File: config.mk
export PLATFORM = asap7
export DESIGN_NAME = instr_sequencer
export DESIGN_NICKNAME = d
export VERILOG_FILES = /design/src/rtl/instr_sequencer_pkg.sv /design/src/rtl/instr_sequencer.sv
export SDC_FILE = /design/constraint.sdc
export NUM_CORES = 1
export LEC_CHECK = 0
export ABC_AREA = 1
export BUFFER_PORTS_ARGS = -buffer_cell BUFx4_ASAP7_75t_R
export CAP_MARGIN = 20
export CORE_ASPECT_RATIO = 0.8
export CORE_MARGIN = 0.5
export CORE_UTILIZATION = 29
export CORNER = BC
export DETAILED_ROUTE_END_ITERATION = 10
export PLACE_DENSITY = 0.49
export SYNTH_ARGS = -nofsm -noshare
export SYNTH_HDL_FRONTEND = slang
export SYNTH_SLANG_ARGS = --single-unit
File: constraint.sdc
# times in ps, capacitances in fF
create_clock -name clk -period 219 [get_ports clk]
set_clock_uncertainty 20 [all_clocks]
set_input_delay 43.8 -clock clk [delete_from_list [all_inputs] [get_ports clk]]
set_output_delay 43.8 -clock clk [all_outputs]
set_load 3 [all_outputs]
File: src/rtl/instr_sequencer_pkg.sv
// Shared definitions for the instruction sequencer: FSM encoding, long-instruction flag index
// and the interrupt vector table layout shared with the assembler.
package instr_sequencer_pkg;

  typedef enum logic [2:0] {
    SEQ_IDLE,
    SEQ_FETCH,
    SEQ_WAIT_MEM,
    SEQ_ISSUE,
    SEQ_EXEC
  } seq_state_e;

  localparam int unsigned DEF_WIDTH           = 32;
  localparam int unsigned DEF_INT_BASE        = 32'h0000_0010;
  localparam int unsigned DEF_INT_STRIDE_LOG2 = 1;

  // Top bit of the instruction word marks a long instruction.
  function automatic int unsigned long_bit(input int unsigned width);
    return width - 1;
  endfunction

endpackage

File: src/rtl/instr_sequencer.sv
// Fetch/issue controller: owns the PC, fetches words over a req/valid handshake and issues
// each word to the decoder as one long instruction or two short halves (high half first).
module instr_sequencer
  import instr_sequencer_pkg::*;
#(
  parameter int unsigned           WIDTH           = DEF_WIDTH,
  parameter int unsigned           ADDR_WIDTH      = 16,
  parameter logic [ADDR_WIDTH-1:0] RESET_VECTOR    = '0,
  parameter int unsigned           INT_NUM         = 3,
  parameter logic [ADDR_WIDTH-1:0] INT_BASE        = ADDR_WIDTH'(DEF_INT_BASE),
  parameter int unsigned           INT_STRIDE_LOG2 = DEF_INT_STRIDE_LOG2
) (
  input  logic                  clk,
  input  logic                  reset,
  input  logic                  run,
  output logic                  mem_rd_req,
  output logic [ADDR_WIDTH-1:0] mem_addr,
  input  logic [WIDTH-1:0]      mem_rd_data,
  input  logic                  mem_rd_valid,
  output logic [WIDTH-1:0]      long_instr,
  output logic                  instr_choose,
  output logic                  dec_en,
  input  logic                  exec_busy,
  input  logic                  jump_taken,
  input  logic [ADDR_WIDTH-1:0] jump_addr,
  input  logic                  int_req,
  input  logic [INT_NUM-1:0]    int_num,
  output logic [ADDR_WIDTH-1:0] ret_addr,
  output logic [ADDR_WIDTH-1:0] pc
);

  localparam int unsigned LongBit = long_bit(WIDTH);

  seq_state_e            state_q, state_d;
  logic [ADDR_WIDTH-1:0] pc_q, pc_d;
  logic [ADDR_WIDTH-1:0] ret_q, ret_d;
  logic [WIDTH-1:0]      instr_q, instr_d;
  logic                  choose_q, choose_d;

  logic [ADDR_WIDTH-1:0] pc_inc, vec_addr, pc_next;
  logic                  low_pending;

  assign low_pending = !instr_q[LongBit] && !choose_q;

  // Next-PC mux: interrupt vector beats jump target beats sequential increment.
  always_comb begin
    pc_inc   = pc_q + ADDR_WIDTH'(1);
    vec_addr = INT_BASE + (ADDR_WIDTH'(int_num) << INT_STRIDE_LOG2);
    if (int_req) begin
      pc_next = vec_addr;
    end else if (jump_taken) begin
      pc_next = jump_addr;
    end else begin
      pc_next = pc_inc;
    end
  end

  always_ff @(posedge clk or posedge reset) begin
    if (reset) begin
      state_q  <= SEQ_IDLE;
      pc_q     <= RESET_VECTOR;
      ret_q    <= '0;
      instr_q  <= '0;
      choose_q <= 1'b0;
    end else begin
      state_q  <= state_d;
      pc_q     <= pc_d;
      ret_q    <= ret_d;
      instr_q  <= instr_d;
      choose_q <= choose_d;
    end
  end

  always_comb begin
    state_d  = state_q;
    pc_d     = pc_q;
    ret_d    = ret_q;
    instr_d  = instr_q;
    choose_d = choose_q;
    unique case (state_q)
      SEQ_IDLE: begin
        if (run) state_d = SEQ_FETCH;
      end
      SEQ_FETCH: begin
        state_d = SEQ_WAIT_MEM;
      end
      SEQ_WAIT_MEM: begin
        if (mem_rd_valid) begin
          instr_d  = mem_rd_data;
          choose_d = 1'b0;
          state_d  = SEQ_ISSUE;
        end
      end
      SEQ_ISSUE: begin
        state_d = SEQ_EXEC;
      end
      SEQ_EXEC: begin
        if (!exec_busy) begin
          // Redirects drop any pending low half; otherwise the low half issues without refetch.
          if (int_req || jump_taken || !low_pending) begin
            pc_d    = pc_next;
            state_d = run ? SEQ_FETCH : SEQ_IDLE;
            if (int_req) ret_d = pc_inc;
          end else begin
            choose_d = 1'b1;
            state_d  = SEQ_ISSUE;
          end
        end
      end
      default: begin
        state_d = SEQ_IDLE;
      end
    endcase
  end

  always_comb begin
    mem_rd_req   = (state_q == SEQ_FETCH) || (state_q == SEQ_WAIT_MEM);
    dec_en       = (state_q == SEQ_ISSUE);
    mem_addr     = pc_q;
    pc           = pc_q;
    ret_addr     = ret_q;
    long_instr   = instr_q;
    instr_choose = choose_q;
  end

endmodule

==> results.md, run 1 <==
* Syn Area/Cell at 0.1288 µm²
* # fillers at 1049
* Avg WL per Cell at 1.674 µm
* # diodes at 0
* TritonCTS clock tree: built
* Leak at 43.27 nW
* Die Wd at 16.68 µm
* Final WL at 1341 µm
* Adder-cell share of the synthesized area at 0%
* Placed Area at between 70 and 80 µm²
* Clk sinks at 68
* Largest family of logic cells by synthesized area: simple AND/OR/NAND/NOR gates
* Largest net degree at the start of global routing at 30
* Worst skew pair latency at 48 ps
* DRT Pass-1 Iters at 2
* First-pass GRT wire length at 2109 µm
* Critical path capture point type: output pin
* Via-to-Cell Ratio at 5.710
* Fin. Hold Viols at 0
* IO Pins at 141
* Post-route cell area at approximately 83 µm²
* Initial Util at 29.43%
* Setup Crit Path Kind: flip-flop to output pin
* Clock Pin Slew Worst Setup and Hold Paths at 18 ps
* Least-Margin Pin Slew at between 70 and 80 ps
* Min-Delay Path Depth at 4
* Post-synthesis compound-gate area fraction at between 20% and 30%
* Pre-CTS WS at roughly 11 ps
* Die height at approximately 14 µm
* Status: finished with violations
* Relative slew slack at 76.58%
* Tcrit/Tclk final at 102.7%
* Slew Viols, Final at 0
* Post-synthesis simple-gate area fraction at 21.21%
* CTS H-tree lvls at 3
* Xor and xnor area share after synthesis at 1.968%
* Async S/R FF share, synth at 100.0%
* Peak supply drop at 8.053 mV
* Worst Path Arrival at 161 ps
* Ys Warns at 1
* Vias in the first global route at 4444
* RSZ-0062 raised after global routing: true
* RePlAce Congestion at ~0.53
* Crit path launch type: flip-flop
* DP HPWL at 1059 µm
* P per Cell Area at 39550 nW/µm²
* Reg2Reg Depth at 8
* Setup ws final at -5.928 ps
* Total GRT Usage at under 10%
* Share of layout cells above drive strength 1 at 38.36%
* Mapped Cells at 443
* HP Class: input pin to flip-flop
* Die area at approximately 230 µm²
* Worst Path Max Fanout at 3
* Fmax at 4446 MHz
* IO Port Bufs at 140
* Nets at 762
* Num CTS Buffers at 9
* Failing checks: negative setup slack
* Synth cell types at 27
* Yosys reg bits at 68
* Maxcap violations at 0
* Area of the mapped netlist at between 50 and 60 µm²
* Area grow syn2layout at 45.18%
* Top FF cell, synth: DFFASRHQNx1
* CTS root buf: BUFx4
* Core ar. at 193.8 µm²
* Via count at 4574
* DR DRC count at 0
* Initial drt markers at 73
* Register area share after synthesis at 45.18%
* Worst EP required at 155 ps
* Detail Route Antenna Nets at 0
* Minimum clock period at 224.9 ps
* Setup violations, final at 1
* Overflow after GRT at 0
* FP Rows at 46
* Clock Path Buffers at 2
* Setup TNS at -5.928 ps
[what timing repair did]
item | 4_1_cts | 5_1_grt
endpoints found under the setup margin | 8 | 21
pin swaps | 3 | 3
hold buffers | 37 | 0
setup buffers | 9 | 7
hold endpoints to repair | 55 | 0
resized for setup | 4 | 6
[area by class of cell]
| class | instances | area, µm² | area share [%] |
|---|---|---|---|
| repair buffers | 217 | 21.10 | 25.47 |
| multi-input cells | 254 | 24.73 | 29.85 |
| well taps | 92 | 2.683 | 3.239 |
| inverters | 86 | 3.835 | 4.629 |
| clock buffers | 11 | 1.327 | 1.602 |
| tie cells | 68 | 2.974 | 3.591 |
| clock inverters | 5 | 0.4082 | 0.4929 |
| flip-flops and latches | 68 | 25.78 | 31.12 |
[registers in the layout, indices dropped and copies added (netlist names)]
register / cells
mem_addr: 16
ret_addr: 16
instr_choose: 1
state_q: 3
long_instr: 32
[metal layers]
layer	share of wire (%)	up-vias	routed length [µm]	GRT usage [%]
M1	-	1795	-	-
M2	43	2423	577	18.14
M3	44	239	585	12.91
M4	6.9	117	93	2.282
M5	6.3	0	85	3.181
M6	0	0	0	0
M7	0	-	0	0
[critical path: stages (launching register included)]
cell         delay (ps)
DFFASRHQNx1          51
INVx2                 9
NAND2x1              13
AND3x1               24
BUFx4f               16
[worst paths after layout]
kind | from | endpoint | slack (ps)
setup / recovery | state_q[1] | mem_rd_req | -6
min in group asynchronous | reset | long_instr[8] | 4
max in group asynchronous | reset | mem_addr[5] | 110
hold reg to reg | instr_choose | instr_choose | 22
hold / removal | jump_addr[14] | mem_addr[14] | 3
setup reg to reg | mem_addr[3] | mem_addr[6] | 4
[power breakdown]
part	switching, mW	leakage (nW)	internal, mW	total, mW
sequential	0.187	7.85	0.785	0.972
combinational	0.943	34.1	1.02	1.96
clock	0.184	1.36	0.162	0.346
total	1.31	43.3	1.96	3.28
[logic make-up after synthesis]
| logic type | after synthesis |
|---|---|
| AOI/OAI and AO/OA | 115 |
| xor gates and xnor gates | 7 |
| buffers and inverters | 120 |
| DFF | 68 |
| other | 1 |
| and+or+nand+nor | 132 |
[cell usage after synthesis, types with 3 or more instances]
master	number	area (µm²)
AOI21x1	13	1.516
OR2x2	3	0.2624
NOR2x1	59	5.161
AND2x2	9	0.7873
BUFx3	6	0.5249
OAI21x1	24	2.799
XOR2x2	6	0.9623
NAND3x1	3	0.4811
AND3x1	3	0.2624
INVx1	86	3.762
DFFASRHQNx1	68	25.78
NAND2x1	48	4.199
BUFx2	25	1.823
AO21x1	64	5.599
OA21x2	10	1.021
[cells in the final DEF, fill, tap and decap left out, types with 6 or more instances in the layout]
cell type / n
BUFx4: 147
NOR2x1: 59
XOR2x2: 6
AOI21x1: 13
TIEHIx1: 68
BUFx3: 30
OAI21x1: 24
BUFx2: 37
AND2x2: 9
AO21x1: 64
DFFASRHQNx1: 68
OA21x2: 10
BUFx6f: 10
INVx1: 81
NAND2x1: 48
[per-stage QoR]
| stage | hold WS, ps | power, mW | instances | util, % |
|---|---|---|---|---|
| 2_1_floorplan | 20.45 | 2.210 | 510 | - |
| 3_3_place_gp | 21.70 | 2.844 | 732 | 39.59 |
| 3_5_place_dp | 22.84 | 2.845 | 732 | 39.59 |
| 4_1_cts | 1.388 | 3.261 | 794 | 42.34 |
| 5_1_grt | 0.4091 | 3.399 | 801 | 42.73 |
| 6_report | 3.006 | 3.276 | 801 | 42.73 |
Power figures use the tool's default switching activity.
==> run 2, diff against run 1 <==
ABC_AREA = not set   (was 1)
==> results.md, run 2 <==
* Worst Path Max Fanout at 2 (was 3)
* Nets at 724 (was 762)
* Setup ws final at -4.202 ps (was -5.928 ps)
* Async S/R FF share, synth at 100.0% (unchanged)
* TritonCTS clock tree: built (unchanged)
* Max reg flops at 32 (unchanged)
* Status: finished with violations (unchanged)
* Via-to-Cell Ratio at 6.211 (was 5.710)
* DR DRC count at 0 (unchanged)
* CTS H-tree lvls at 3 (unchanged)
* Synth cell types at 33 (was 27)
* Maxcap violations at 0 (unchanged)
* Total GRT Usage at 8.075% (was 7.388%)
* IO Pins at 141 (unchanged)
* Top cells by count, synth: INVx1, AO21x1, DFFASRHQNx1, OA21x2, BUFx2 (was INVx1, DFFASRHQNx1, AO21x1, NOR2x1, NAND2x1)
* Avg WL per Cell at 1.863 µm (was 1.674 µm)
* Overall Power at 2.938 mW (was 3.276 mW)
* Die Wd at 16.31 µm (was 16.68 µm)
* Clock Pin Slew Worst Setup and Hold Paths at 17 ps (was 18 ps)
* RSZ-0062 raised after global routing: true (unchanged)
* Commonest cells after routing, fill and taps aside: BUFx4, INVx1, AO21x1, DFFASRHQNx1, TIEHIx1 (was BUFx4, INVx1, DFFASRHQNx1, TIEHIx1, AO21x1)
* Minimum clock period at 223.2 ps (was 224.9 ps)
* # fillers at 1021 (was 1049)
* Core ar. at 185.0 µm² (was 193.8 µm²)
* Worst EP required at 155 ps (about the same)
* CTS root buf: BUFx4 (unchanged)
* Least-Margin Pin Slew at 76.72 ps (was 74.94 ps)
* CP Depth at 4 (unchanged)
* Leak at 44.30 nW (was 43.27 nW)
* Yosys reg bits at 68 (unchanged)
* First-pass GRT wire length at 2210 µm (was 2109 µm)
* Die area at 216.1 µm² (was 225.9 µm²)
* # diodes at 0 (unchanged)
* Crit path launch type: flip-flop (unchanged)
* Initial Util at 29.39% (was 29.43%)
* Mapped Cells at 407 (was 443)
* Worst Path Buf+Inv at 2 (unchanged)
* Fmax at 4480 MHz (was 4446 MHz)
* Crit path max-delay family: flip-flops (unchanged)
* Failing checks: negative setup slack (unchanged)
* Peak supply drop at 10.54 mV (was 8.053 mV)
* Area grow syn2layout at 47.19% (was 45.18%)
* Largest net degree at the start of global routing at 34 (was 30)
* Critical path capture point type: output pin (unchanged)
* Area contributors post-synth: DFFASRHQNx1, AO21x1, OA21x2 (was DFFASRHQNx1, AO21x1, NOR2x1)
* Area of the mapped netlist at 54.38 µm² (was 57.05 µm²)
* P per Cell Area at 36700 nW/µm² (was 39550 nW/µm²)
* Post-synth top area share at 47.40% (was 45.18%)
* Largest stage delay on the critical path at 45 ps (was 51 ps)
* RePlAce Congestion at 0.5438 (was 0.5314)
* Leading cell type in the layout, fill and taps excluded: BUFx4 (unchanged)
* Share of layout cells above drive strength 1 at 47.91% (was 38.36%)
* HP Class: input pin to flip-flop (unchanged)
* Overflow after GRT at 0 (unchanged)
* Tcrit/Tclk final at 101.9% (was 102.7%)
* CP cell instances: BUFx3, XOR2x2, AND2x4, BUFx6f (was INVx2, NAND2x1, AND3x1, BUFx4f)
* Reg2Reg Depth at 5 (was 8)
* Clk sinks at 68 (unchanged)
* Slew Viols, Final at 0 (unchanged)
* Top cell type by total area after synthesis: DFFASRHQNx1 (unchanged)
* DP HPWL at 1031 µm (was 1059 µm)
* FP Rows at 45 (was 46)
* Fin. Hold Viols at 0 (unchanged)
* Register area share after synthesis at 47.40% (was 45.18%)
* Detail Route Antenna Nets at 0 (unchanged)
* Die height at 13.25 µm (was 13.55 µm)
* Ys Warns at 1 (unchanged)
* Slowest-stage cell, CP: DFFASRHQNx1 (unchanged)
* Worst hold slack at 3.164 ps (was 3.006 ps)
* Top FF cell, synth: DFFASRHQNx1 (unchanged)
* Worst Path Arrival at 159 ps (was 161 ps)
* Setup violations, final at 1 (unchanged)
* Clock Path Buffers at 2 (unchanged)
* Relative slew slack at 76.02% (was 76.58%)
* Via count at 4720 (was 4574)
* Syn Area/Cell at 0.1336 µm² (was 0.1288 µm²)
* Num CTS Buffers at 9 (unchanged)
* Min-Delay Path Depth at 4 (unchanged)
* Final WL at 1416 µm (was 1341 µm)
* DRT Pass-1 Iters at 2 (unchanged)
* IO Port Bufs at 140 (unchanged)
* Most instantiated library cell after synthesis: INVx1 (unchanged)
* Vias in the first global route at 4572 (was 4444)
* Setup Crit Path Kind: flip-flop to output pin (unchanged)
* Initial drt markers at 137 (was 73)
* Worst skew pair latency at 47 ps (was 48 ps)
-- run 2: changes by cell type after synthesis, moves of 8 or more --
cell     before  now
OA21x2       10   40
NAND2x1      48    7
AND3x1        3   13
OAI21x1      24    7
INVx1        86   76
BUFx2        25   37
AND2x2        9   17
NOR2x1       59    6
AOI21x1      13    1
AO32x1        0   14
-- run 2: area by class of cell --
class / count / area, µm² / share of cell area, %
Multi-Input combinational cell: 223 / 22.44 / 28.03
Clock buffer: 9 / 0.9185 / 1.148
Timing Repair Buffer: 220 / 21.45 / 26.79
Tap cell: 90 / 2.624 / 3.279
Tie cell: 68 / 2.974 / 3.716
Inverter: 76 / 3.368 / 4.208
Sequential cell: 68 / 25.78 / 32.20
Clock inverter: 6 / 0.4957 / 0.6193
-- run 2: metal layers --
layer	wire [µm]	vias up	GRT usage, %
M1	-	1785	-
M2	596	2535	19.58
M3	642	298	14.83
M4	113	102	2.471
M5	62	0	2.902
M6	0	0	0
M7	0	-	0
-- run 2: kinds of logic (layout without fill, tap and decap cells) --
| logic type | count (synthesis) | count (layout) | synth area share [%] |
|---|---|---|---|
| AO/OA/AOI/OAI | 142 | 142 | 25.90 |
| buffers and inverters | 115 | 311 | 11.50 |
| flip-flops | 68 | 68 | 47.40 |
| AND/OR/NAND/NOR | 73 | 73 | 12.73 |
| other | 1 | 68 | 0.08043 |
| XOR/XNOR | 8 | 8 | 2.386 |
-- run 2: tightest hold or removal path, cell delays in order --
cell and delay (ps):
BUFx4 15, INVx1 5, OA21x2 14, OAI22x1 5
-- run 2: final timing paths --
check                                 to  slack (ps)    startpoint
setup / recovery              mem_rd_req          -4    state_q[0]
hold / removal               mem_addr[7]           3  jump_addr[7]
setup reg to reg            mem_addr[12]           6   mem_addr[6]
hold reg to reg             ret_addr[13]          20  ret_addr[13]
max in group asynchronous    mem_addr[4]         117         reset
min in group asynchronous  long_instr[8]           7         reset
-- run 2: metrics by stage --
step	setup slack, ps	setup TNS [ps]	cell area (µm²)	util (%)	std cells
after floorplan	-1.832	-5.819	57.34	-	474
after global placement	6.993	0	74.84	40.45	699
after detailed placement	5.164	0	74.84	40.45	699
after CTS	-5.665	-6.435	79.30	42.86	753
after global routing	-8.634	-13.15	80.04	43.26	760
final	-4.202	-4.202	80.04	43.26	760
-- run 2: power by group --
part           switching [mW]  internal (mW)
Sequential             0.0842          0.751
Clock                   0.183          0.114
Combinational           0.816          0.989
-- run 2: what timing repair did --
item / 4_1_cts / 5_1_grt
endpoints found under the hold margin: 53 / 0
endpoints found under the setup margin: 2 / 19
gates resized for setup: 3 / 3
pin swaps: 1 / 3
hold buffers: 36 / 0
setup buffers: 3 / 7
